$ cat src/rtl/filter_pump_ctrl_if.sv
// Pump controller bus: sequencing inputs toward the controller, PWM/status back.
interface filter_pump_ctrl_if #(
  parameter int unsigned N_SENSORS = 4,
  parameter int unsigned PWM_W     = 8
);
  logic                 enable;
  logic [N_SENSORS-1:0] status_data;
  logic                 is_empty;
  logic                 fault_clear;
  logic [PWM_W-1:0]     pwm_duty_a;
  logic [PWM_W-1:0]     pwm_duty_b;
  logic [2:0]           state_o;
  logic                 fault;

  // Supervisor side: drives sensors/commands, observes pump outputs
  modport master (
    output enable, status_data, is_empty, fault_clear,
    input  pwm_duty_a, pwm_duty_b, state_o, fault
  );

  // Controller side
  modport slave (
    input  enable, status_data, is_empty, fault_clear,
    output pwm_duty_a, pwm_duty_b, state_o, fault
  );
endinterface

$ cat src/rtl/filter_pump_ctrl.sv
// Two-pump filter sequencer: fill with pump A, drain with pump B (min then max
// duty), slew-limited duties, drain-timeout fault and graceful stop on enable.
module filter_pump_ctrl #(
  parameter int unsigned          N_SENSORS            = 4,
  parameter logic [N_SENSORS-1:0] SENSOR_MASK          = '1,
  parameter int unsigned          PWM_W                = 8,
  parameter int unsigned          PWM_MIN              = 77,
  parameter int unsigned          PWM_MAX              = 230,
  parameter longint unsigned      FILL_CYCLES          = 64'd6_000_000_000,
  parameter longint unsigned      MIN_HOLD_CYCLES      = 64'd250_000_000,
  parameter longint unsigned      DRAIN_TIMEOUT_CYCLES = 64'd500_000_000,
  parameter int unsigned          RAMP_STEP            = 8,
  parameter int unsigned          RAMP_DIV             = 1
) (
  input  logic                   clk,
  input  logic                   reset,
  filter_pump_ctrl_if.slave      bus
);

  localparam longint unsigned MAX_A   = (FILL_CYCLES > MIN_HOLD_CYCLES) ? FILL_CYCLES : MIN_HOLD_CYCLES;
  localparam longint unsigned MAX_CYC = (MAX_A > DRAIN_TIMEOUT_CYCLES) ? MAX_A : DRAIN_TIMEOUT_CYCLES;
  localparam int unsigned     TMR_W   = $clog2(MAX_CYC) + 1;
  localparam int unsigned     DIV_W   = $clog2(RAMP_DIV) + 1;
  localparam int unsigned     DW      = PWM_W + 1;

  localparam logic [TMR_W-1:0] FILL_LAST = TMR_W'(FILL_CYCLES - 64'd1);
  localparam logic [TMR_W-1:0] HOLD_LAST = TMR_W'(MIN_HOLD_CYCLES - 64'd1);
  localparam logic [TMR_W-1:0] TO_LAST   = TMR_W'(DRAIN_TIMEOUT_CYCLES - 64'd1);
  localparam logic [DIV_W-1:0] DIV_LAST  = DIV_W'(RAMP_DIV - 1);
  localparam logic [PWM_W-1:0] DUTY_MIN  = PWM_W'(PWM_MIN);
  localparam logic [PWM_W-1:0] DUTY_MAX  = PWM_W'(PWM_MAX);

  typedef enum logic [2:0] {
    ST_IDLE      = 3'd0,
    ST_FILLING   = 3'd1,
    ST_DRAIN_MIN = 3'd2,
    ST_DRAIN_MAX = 3'd3,
    ST_STOPPING  = 3'd4,
    ST_FAULT     = 3'd5
  } state_e;

  state_e             state_q, state_d;
  logic [TMR_W-1:0]   timer_q, timer_d;
  logic [DIV_W-1:0]   div_q, div_d;
  logic [PWM_W-1:0]   duty_a_q, duty_a_d;
  logic [PWM_W-1:0]   duty_b_q, duty_b_d;
  logic               fault_q, fault_d;
  logic               critical_c;
  logic               ramp_tick_c;
  logic [PWM_W-1:0]   tgt_a_c, tgt_b_c;

  // Move one ramp step from cur toward tgt, landing exactly on tgt
  function automatic logic [PWM_W-1:0] ramp(input logic [PWM_W-1:0] cur,
                                            input logic [PWM_W-1:0] tgt);
    logic [DW-1:0] cur_w, tgt_w, step_w, sum_w, gap_w;
    logic [PWM_W-1:0] res;
    cur_w  = {1'b0, cur};
    tgt_w  = {1'b0, tgt};
    step_w = DW'(RAMP_STEP);
    sum_w  = cur_w + step_w;
    gap_w  = cur_w - tgt_w;
    res    = cur;
    if (cur_w < tgt_w) begin
      res = (sum_w > tgt_w) ? tgt : sum_w[PWM_W-1:0];
    end else if (cur_w > tgt_w) begin
      res = (gap_w <= step_w) ? tgt : PWM_W'(cur_w - step_w);
    end
    return res;
  endfunction

  assign critical_c = |(bus.status_data & SENSOR_MASK);

  // Next state, state timer and fault flag
  always_comb begin
    state_d = state_q;
    timer_d = timer_q;
    fault_d = 1'b0;
    unique case (state_q)
      ST_IDLE: begin
        if (bus.enable && critical_c) state_d = ST_FILLING;
      end
      ST_FILLING: begin
        if (!bus.enable)               state_d = ST_STOPPING;
        else if (timer_q == FILL_LAST) state_d = ST_DRAIN_MIN;
      end
      ST_DRAIN_MIN: begin
        if (!bus.enable || !critical_c) state_d = ST_STOPPING;
        else if (timer_q == HOLD_LAST)  state_d = ST_DRAIN_MAX;
        else if (bus.is_empty)          state_d = ST_FILLING;
      end
      ST_DRAIN_MAX: begin
        if (!bus.enable || !critical_c) state_d = ST_STOPPING;
        else if (bus.is_empty)          state_d = ST_FILLING;
      end
      ST_STOPPING: begin
        if (bus.is_empty)            state_d = ST_IDLE;
        else if (timer_q == TO_LAST) state_d = ST_FAULT;
      end
      ST_FAULT: begin
        if (bus.fault_clear && !critical_c) state_d = ST_IDLE;
      end
      default: state_d = ST_IDLE;
    endcase
    if (state_d != state_q)  timer_d = '0;
    else if (timer_q != '1)  timer_d = timer_q + TMR_W'(1);
    fault_d = (state_d == ST_FAULT);
  end

  // Free-running ramp divider
  always_comb begin
    ramp_tick_c = (div_q == DIV_LAST);
    div_d       = ramp_tick_c ? '0 : div_q + DIV_W'(1);
  end

  // Duty targets from registered state, then safety cut or slew-limited ramp
  always_comb begin
    tgt_a_c = '0;
    tgt_b_c = '0;
    unique case (state_q)
      ST_FILLING:   tgt_a_c = DUTY_MAX;
      ST_DRAIN_MIN: tgt_b_c = DUTY_MIN;
      ST_DRAIN_MAX: tgt_b_c = DUTY_MAX;
      ST_STOPPING:  tgt_b_c = DUTY_MIN;
      default: ;
    endcase
    duty_a_d = duty_a_q;
    duty_b_d = duty_b_q;
    if (tgt_a_c == '0 || state_q == ST_FAULT) duty_a_d = '0;
    else if (ramp_tick_c)                     duty_a_d = ramp(duty_a_q, tgt_a_c);
    if (tgt_b_c == '0 || state_q == ST_FAULT) duty_b_d = '0;
    else if (ramp_tick_c)                     duty_b_d = ramp(duty_b_q, tgt_b_c);
  end

  // State, timer, divider, duty and fault registers
  always_ff @(posedge clk) begin
    if (reset) begin
      state_q  <= ST_IDLE;
      timer_q  <= '0;
      div_q    <= '0;
      duty_a_q <= '0;
      duty_b_q <= '0;
      fault_q  <= 1'b0;
    end else begin
      state_q  <= state_d;
      timer_q  <= timer_d;
      div_q    <= div_d;
      duty_a_q <= duty_a_d;
      duty_b_q <= duty_b_d;
      fault_q  <= fault_d;
    end
  end

  assign bus.pwm_duty_a = duty_a_q;
  assign bus.pwm_duty_b = duty_b_q;
  assign bus.state_o    = state_q;
  assign bus.fault      = fault_q;

endmodule

$ cat src/flat_wrapper.sv
// flat-port wrapper written by rule: the top's interface ports become plain ports
module filter_pump_ctrl_flat 
#(
  parameter int unsigned          N_SENSORS            = 4,
  parameter logic [N_SENSORS-1:0] SENSOR_MASK          = '1,
  parameter int unsigned          PWM_W                = 8,
  parameter int unsigned          PWM_MIN              = 77,
  parameter int unsigned          PWM_MAX              = 230,
  parameter longint unsigned      FILL_CYCLES          = 64'd6_000_000_000,
  parameter longint unsigned      MIN_HOLD_CYCLES      = 64'd250_000_000,
  parameter longint unsigned      DRAIN_TIMEOUT_CYCLES = 64'd500_000_000,
  parameter int unsigned          RAMP_STEP            = 8,
  parameter int unsigned          RAMP_DIV             = 1
)
  (clk, reset, bus_enable, bus_status_data, bus_is_empty, bus_fault_clear, bus_pwm_duty_a, bus_pwm_duty_b, bus_state_o, bus_fault);
  filter_pump_ctrl_if #(.N_SENSORS(N_SENSORS), .PWM_W(PWM_W)) bus_i ();
  input  logic clk;
  input  logic reset;
  input wire logic [$bits(bus_i.enable)-1:0] bus_enable;
  input wire logic [$bits(bus_i.status_data)-1:0] bus_status_data;
  input wire logic [$bits(bus_i.is_empty)-1:0] bus_is_empty;
  input wire logic [$bits(bus_i.fault_clear)-1:0] bus_fault_clear;
  output wire logic [$bits(bus_i.pwm_duty_a)-1:0] bus_pwm_duty_a;
  output wire logic [$bits(bus_i.pwm_duty_b)-1:0] bus_pwm_duty_b;
  output wire logic [$bits(bus_i.state_o)-1:0] bus_state_o;
  output wire logic [$bits(bus_i.fault)-1:0] bus_fault;
  assign bus_i.enable = bus_enable;
  assign bus_i.status_data = bus_status_data;
  assign bus_i.is_empty = bus_is_empty;
  assign bus_i.fault_clear = bus_fault_clear;
  assign bus_pwm_duty_a = bus_i.pwm_duty_a;
  assign bus_pwm_duty_b = bus_i.pwm_duty_b;
  assign bus_state_o = bus_i.state_o;
  assign bus_fault = bus_i.fault;
  filter_pump_ctrl #(.N_SENSORS(N_SENSORS), .SENSOR_MASK(SENSOR_MASK), .PWM_W(PWM_W), .PWM_MIN(PWM_MIN), .PWM_MAX(PWM_MAX), .FILL_CYCLES(FILL_CYCLES), .MIN_HOLD_CYCLES(MIN_HOLD_CYCLES), .DRAIN_TIMEOUT_CYCLES(DRAIN_TIMEOUT_CYCLES), .RAMP_STEP(RAMP_STEP), .RAMP_DIV(RAMP_DIV)) u_core (.clk(clk), .reset(reset), .bus(bus_i));
endmodule
$ cat config.mk
export PLATFORM = asap7
export DESIGN_NAME = filter_pump_ctrl_flat
export DESIGN_NICKNAME = d
export VERILOG_FILES = /design/src/rtl/filter_pump_ctrl_if.sv /design/src/rtl/filter_pump_ctrl.sv /design/src/flat_wrapper.sv
export SDC_FILE = /design/constraint.sdc
export NUM_CORES = 1
export LEC_CHECK = 0
export ABC_AREA = 1
export BUFFER_PORTS_ARGS = -buffer_cell BUFx2_ASAP7_75t_R
export CAP_MARGIN = 20
export CORE_MARGIN = 2.5
export CORE_UTILIZATION = 56
export CORNER = BC
export CTS_CLUSTER_DIAMETER = 15
export DETAILED_ROUTE_END_ITERATION = 6
export PLACE_DENSITY = 0.76
export SYNTH_ARGS = -nofsm -noshare
export SYNTH_HDL_FRONTEND = slang
export SYNTH_SLANG_ARGS = --single-unit
$ cat constraint.sdc
# times in ps, capacitances in fF
create_clock -name clk -period 267 [get_ports clk]
set_input_delay 26.7 -clock clk [delete_from_list [all_inputs] [get_ports clk]]
set_output_delay 26.7 -clock clk [all_outputs]
set_load 1 [all_outputs]
==> results.json, run 1 <==
{
  "run_status": "finished, violations left",
  "violations": "setup timing",
  "slew_violations": 0,
  "row_count": 38,
  "place_inst": 684,
  "die_y_um": 15.7,
  "syn_area_per_cell_um2": 0.115,
  "crit_path_end_kind": "flip-flop",
  "grt_pass1_wl_um": 2000,
  "final_common_cell": "NOR2x1",
  "root_buffer": "BUFx4",
  "antenna_cells": 0,
  "die_area_um2": 246,
  "fmax_ghz": 3.72,
  "io_buffer_count": 27,
  "viasPerCell": 6.69,
  "h-tree-depth": 2,
  "hold_viol_final": 0,
  "timing.final.crit_share_pct": 101,
  "ys_seq_elements": 53,
  "drt_pass1_iterations": 3,
  "syn_inst": 556,
  "die_w_um": 15.7,
  "worstSetupPathType": "flip-flop to flip-flop",
  "grt_max_degree": 19,
  "clkSlewWorstSetupHoldPaths_ps": 25,
  "place_area_um2": 70.4,
  "core-area_um2": 109,
  "ioPinCount": 29,
  "avgRoutedWirePerCell_um": 1.75,
  "synth_flop_cell": "DFFHQNx1",
  "insertion_delay_ps": 47,
  "dp_hpwl_um": 979,
  "crit_fanout": 5,
  "crit_path_start_kind": "flip-flop",
  "layoutNonFillerInstCount": 704,
  "syn_area_um2": 63.9,
  "holdWs_ps": 6.14,
  "layout_common_cells": "103 x NOR2x1, 82 x INVx1, 52 x DFFHQNx1, 43 x NAND2x1, 43 x BUFx3",
  "ys_warn_count": 1,
  "fin_area_um2": 74.0,
  "clock_skew_ps": 4.74,
  "cts.path.max_buffers": 2,
  "maxCapViolCount": 0,
  "max_slew.worst_pin.slew_ps": 50.7,
  "route.vias.total": 4707,
  "slew_headroom_pct": 84.1,
  "p_per_area_nw_per_um2": 10300,
  "syn_to_final_growth_pct": 15.8,
  "gr-total-overflow": 0,
  "hp-class": "input pin to flip-flop",
  "min_period_ps": 269,
  "start_util_pct": 58.5,
  "rsz0062_at_grt": "yes",
  "setup_viol": 3,
  "route.detailed.drc": 0,
  "cts_made_buffers": 5,
  "first_iter_violations": 90,
  "clock-sinks": 53,
  "total_power_mw": 0.761,
  "utilization_pct": 67.8,
  "cp_data_required_time_ps": 304,
  "yosysSeqAreaShare_pct": 24.2,
  "arrival_ps": 306,
  "antenna_left": 0,
  "async_reset_ff_share_pct": 0,
  "layout_setup_ws_ps": -2.13,
  "finish.net_count": 636,
  "cts_tree": "done",
  "ys_types": 42,
  "irDropWorstVdd_v": 0.00642,
  "gp_congestion": 0.553,
  "leakage_nw": 52.4,
  "drive_gt1_share_pct": 31.4,
  "fill_cells": 584,
  "track_usage_pct": 5.87,
  "routed_wl_um": 1230,
  "grt_pass1_vias": 4423
}
[critical path: stages, from the launching register on]
cell and delay, ps:
DFFHQNx2 58, INVx5 13, BUFx6f 14, NOR3x2 10, XOR2x2 27, OAI21x1 15, OAI21x1 16, BUFx3 16
OAI21x1 8, NAND3x1 14, OAI21x1 18, NAND3x2 19, OAI21x1 18, NOR2x2 9
[metrics by stage]
stage          setup TNS (ps)  worst slack, ps
2_1_floorplan           -3.90            -1.95
3_3_place_gp            -5.47            -2.07
3_5_place_dp            -33.0            -7.26
4_1_cts                     0            0.530
5_1_grt                 -72.5            -12.1
6_report                -3.82            -2.13
[metal layers]
layer	global-route usage [%]	wire length [µm]	share of wire, %	vias up
M1	-	-	-	1901
M6	0	0	0	0
M4	0.907	91	7.4	23
M3	12.5	633	51	210
M2	13.4	475	38	2573
M5	1.33	34	2.8	0
M7	0	0	0	-
[logic make-up (layout without fill, tap and decap cells)]
| group | Yosys count | in the layout | share of synthesized area (%) |
|---|---|---|---|
| buffers and inverters | 107 | 178 | 9.54 |
| adders and majority gates | 1 | 1 | 0.205 |
| other | 1 | 2 | 0.0684 |
| and+or+nand+nor | 273 | 273 | 42.0 |
| AOI/OAI and AO/OA | 83 | 83 | 14.5 |
| xor gates and xnor gates | 38 | 38 | 9.56 |
| DFF | 53 | 53 | 24.2 |
[Yosys cell counts, types with 2 or more instances]
cell,instances,area [µm²]
BUFx12f,2,0.525
DFFHQNx1,53,15.5
AOI22x1,2,0.292
NOR2x2,9,1.31
OR3x1,2,0.175
NOR2x1,107,9.36
NAND3x1,11,1.76
OA21x2,12,1.22
NAND2x2,5,0.729
NAND2x1,44,3.85
NOR3x1,6,0.962
XOR2x2,35,5.61
AND3x1,39,3.41
BUFx2,9,0.656
BUFx3,4,0.350
XNOR2x2,2,0.321
AOI221x1,2,0.408
AO21x1,20,1.75
AOI21x1,23,2.68
OAI21x1,20,2.33
AND5x1,5,0.583
INVx1,84,3.67
BUFx6f,3,0.437
INVx2,2,0.117
AND2x2,24,2.10
AND4x1,15,1.53
[area by class of cell]
class                   instances  area [µm²]  share of cell area [%]
clock buffers                   8        1.82                    2.46
multi-input cells             395        43.0                    58.1
well taps                      76        2.22                    2.99
inverters                      88        4.04                    5.46
repair buffers                 82        7.41                    10.0
flip-flops and latches         53        15.5                    20.9
tie cells                       2      0.0875                   0.118
[final timing paths]
check / start / endpoint / slack [ps] / depth (start not counted)
max: u_core.bus.state_o[2] / u_core.bus.pwm_duty_b[0] / -2 / 13
max reg2reg: u_core.bus.state_o[2] / u_core.bus.pwm_duty_b[0] / -2 / 13
min: reset / u_core.bus.state_o[1] / 6 / 3
min reg2reg: u_core.bus.pwm_duty_b[2] / u_core.bus.pwm_duty_b[2] / 39 / 1
[state kept, by name, summed over array words and instances (netlist names)]
signal                 count
u_core.timer_q            34
u_core.bus.pwm_duty_b      8
u_core.bus.pwm_duty_a      6
u_core.bus.state_o         3
u_core.bus.fault           1
u_core.div_q               1
[report_power, final]
part           leakage (nW)  internal (mW)  switching (mW)
sequential             8.77          0.302         0.00355
clock                  1.75          0.194           0.108
combinational          41.9         0.0673          0.0863
total                  52.4          0.563           0.197
[timing repair]
item,4_1_cts,5_1_grt
gates resized for setup,1,19
setup endpoints to repair,8,42
setup buffers,3,4
endpoints found under the hold margin,3,0
gates cloned,0,4
pin swaps,0,7
hold buffers,1,0
(Power assumes the default switching activity.)
==> inputs of run 2 (changes only) <==
CORE_UTILIZATION = 57   (was 56)
CTS_BUF_LIST = BUFx4_ASAP7_75t_R   (was unset)
PLACE_DENSITY = 0.77   (was 0.76)
==> run 2 against run 1 <==
The run now ends clean. Clock skew shrank 1.1 ps. Global-route usage shrank 0.15 points. Critical path depth shrank 1. Register-to-register slack gained 4 ps. Highest routed layer unchanged.
==> results.json, run 2 (synthesized netlist as in run 1, its figures left out) <==
{
  "root_buffer": "BUFx4",
  "total_power_mw": 0.612,
  "first_iter_violations": 84,
  "core-area_um2": 108,
  "die_w_um": 15.6,
  "hold_viol_final": 0,
  "drt_pass1_iterations": 4,
  "ioPinCount": 29,
  "max_slew.worst_pin.slew_ps": 55.9,
  "min_period_ps": 265,
  "cts_tree": "done",
  "clock-sinks": 53,
  "slew_headroom_pct": 82.5,
  "regMostFlops": "u_core.timer_q",
  "final_common_cell": "NOR2x1",
  "setup_viol": 0,
  "arrival_ps": 301,
  "grt_pass1_wl_um": 1940,
  "route.detailed.drc": 0,
  "p_int_mw": 0.430,
  "maxCapViolCount": 0,
  "h-tree-depth": 2,
  "layout_common_cells": "106 x NOR2x1, 82 x INVx1, 52 x DFFHQNx1, 44 x NAND2x1, 38 x BUFx3",
  "p_per_area_nw_per_um2": 8530,
  "dp_hpwl_um": 938,
  "layout_setup_ws_ps": 1.71,
  "timing.final.crit_share_pct": 99.4,
  "m3_usage_pct": 12.0,
  "min_path_cells": 3,
  "crit_path_max_incr_delay_ps": 55,
  "m2_usage_pct": 13.2,
  "crit_path_end_kind": "flip-flop",
  "route.vias.total": 4585,
  "leakage_nw": 50.0,
  "place_inst": 672,
  "top_usage_layer": "M2",
  "crit_chain": "XOR2x2 -> NAND2x2 -> NOR2x2 -> NOR2x2 -> NOR2x1 -> AOI21x1 -> AOI21x1 -> OA21x2 -> OAI21x1 -> NAND3x2 -> OAI21x1 -> NOR2x2",
  "insertion_delay_ps": 45,
  "irDropWorstVdd_v": 0.00409,
  "fmax_ghz": 3.77,
  "comb_power_share_pct": 23.9,
  "io_buffer_count": 27,
  "crit_path_top_delay_cell": "DFFHQNx2",
  "clkSlewWorstSetupHoldPaths_ps": 22,
  "run_status": "finished clean",
  "gp_congestion": 0.549,
  "crit_path_start_kind": "flip-flop",
  "finish.net_count": 628,
  "die_y_um": 15.6,
  "syn_to_final_growth_pct": 12.4,
  "grt_max_degree": 20,
  "track_usage_pct": 5.73,
  "cts.path.max_buffers": 2,
  "grt_pass1_vias": 4346,
  "use_m4_pct": 0.879,
  "cp_common_cell": "NOR2x2",
  "slew_violations": 0,
  "hp-class": "input pin to flip-flop",
  "p_sw_mw": 0.183,
  "fill_cells": 571,
  "sw_frac_of_total_pct": 29.8,
  "worst_r2r_path_depth": 12,
  "row_count": 38,
  "clkPwrFrac_pct": 26.3,
  "place_ws_ps": -7.09,
  "antenna_cells": 0,
  "regArea_um2": 15.5,
  "crit_fanout": 5,
  "clock_skew_ps": 3.61,
  "cts_made_buffers": 5,
  "drive_gt1_share_pct": 29.8,
  "cp_data_required_time_ps": 303,
  "viasPerCell": 6.59,
  "routed_wl_um": 1180,
  "layoutNonFillerInstCount": 696,
  "pwr-share-seq_pct": 49.8,
  "worstSetupPathType": "flip-flop to flip-flop",
  "antenna_left": 0,
  "rsz0062_at_grt": "yes",
  "die_area_um2": 243,
  "largest_reg_flops": 34,
  "gr-total-overflow": 0,
  "avgRoutedWirePerCell_um": 1.69,
  "multi_input_area_um2": 42.7,
  "start_util_pct": 59.1
}
run 2: power by group through the flow:
| stage | logic [mW] | registers (mW) | clock network, mW |
|---|---|---|---|
| 2_1_floorplan | 0.113 | 0.317 | 0 |
| 3_3_place_gp | 0.135 | 0.317 | 0 |
| 3_5_place_dp | 0.137 | 0.317 | 0 |
| 4_1_cts | 0.139 | 0.305 | 0.165 |
| 5_1_grt | 0.152 | 0.305 | 0.172 |
| 6_report | 0.146 | 0.305 | 0.161 |
run 2: per-layer routing:
metal  share of wire, %  vias up  wire [µm]
M7                    0        -          0
M6                    0        0          0
M5                  3.1        0         36
M4                  6.2       28         73
M3                   51      196        606
M2                   39     2478        460
M1                    -     1883          -
run 2: final timing paths:
| path | from | slack (ps) | end |
|---|---|---|---|
| worst max register to register | u_core.bus.state_o[2] | 2 | u_core.bus.pwm_duty_b[0] |
| worst max-delay path | u_core.bus.state_o[2] | 2 | u_core.bus.pwm_duty_b[0] |
| worst min-delay path | reset | 8 | u_core.bus.state_o[1] |
| worst min register to register | u_core.bus.pwm_duty_b[2] | 38 | u_core.bus.pwm_duty_b[2] |
run 2: area by class of cell:
type | count | share of cell area, %
well taps | 76 | 3.09
repair buffers | 74 | 9.06
tie cells | 2 | 0.122
clock buffers | 7 | 0.995
clock inverters | 1 | 0.122
flip-flops and latches | 53 | 21.5
multi-input cells | 395 | 59.5
inverters | 88 | 5.62
run 2: worst max-delay path, delay by kind of cell, from the launching register on:
family                    cells  cell delay (ps)
and+or+nand+nor               6               75
xor gates and xnor gates      1               38
AOI/OAI and AO/OA             5               85
DFF                           1               55
run 2: repair_timing:
| item | in CTS | in global routing |
|---|---|---|
| pin swaps | 2 | 24 |
| resized for setup | 1 | 8 |
| setup buffers | 4 | 10 |
| endpoints found under the setup margin | 6 | 42 |
| hold endpoints to repair | 3 | 0 |
| hold buffers | 1 | 0 |
| gates cloned | 0 | 1 |
run 2: per-stage QoR:
stage	hold slack [ps]	utilization (%)	cell area (µm²)	setup TNS (ps)
after floorplan	35.3	-	64.0	-3.90
after global placement	36.9	64.1	69.2	-2.90
after detailed placement	37.6	64.1	69.2	-32.7
after CTS	6.38	65.2	70.5	0
after global routing	7.20	66.5	71.8	-36.2
final	8.28	66.5	71.8	0
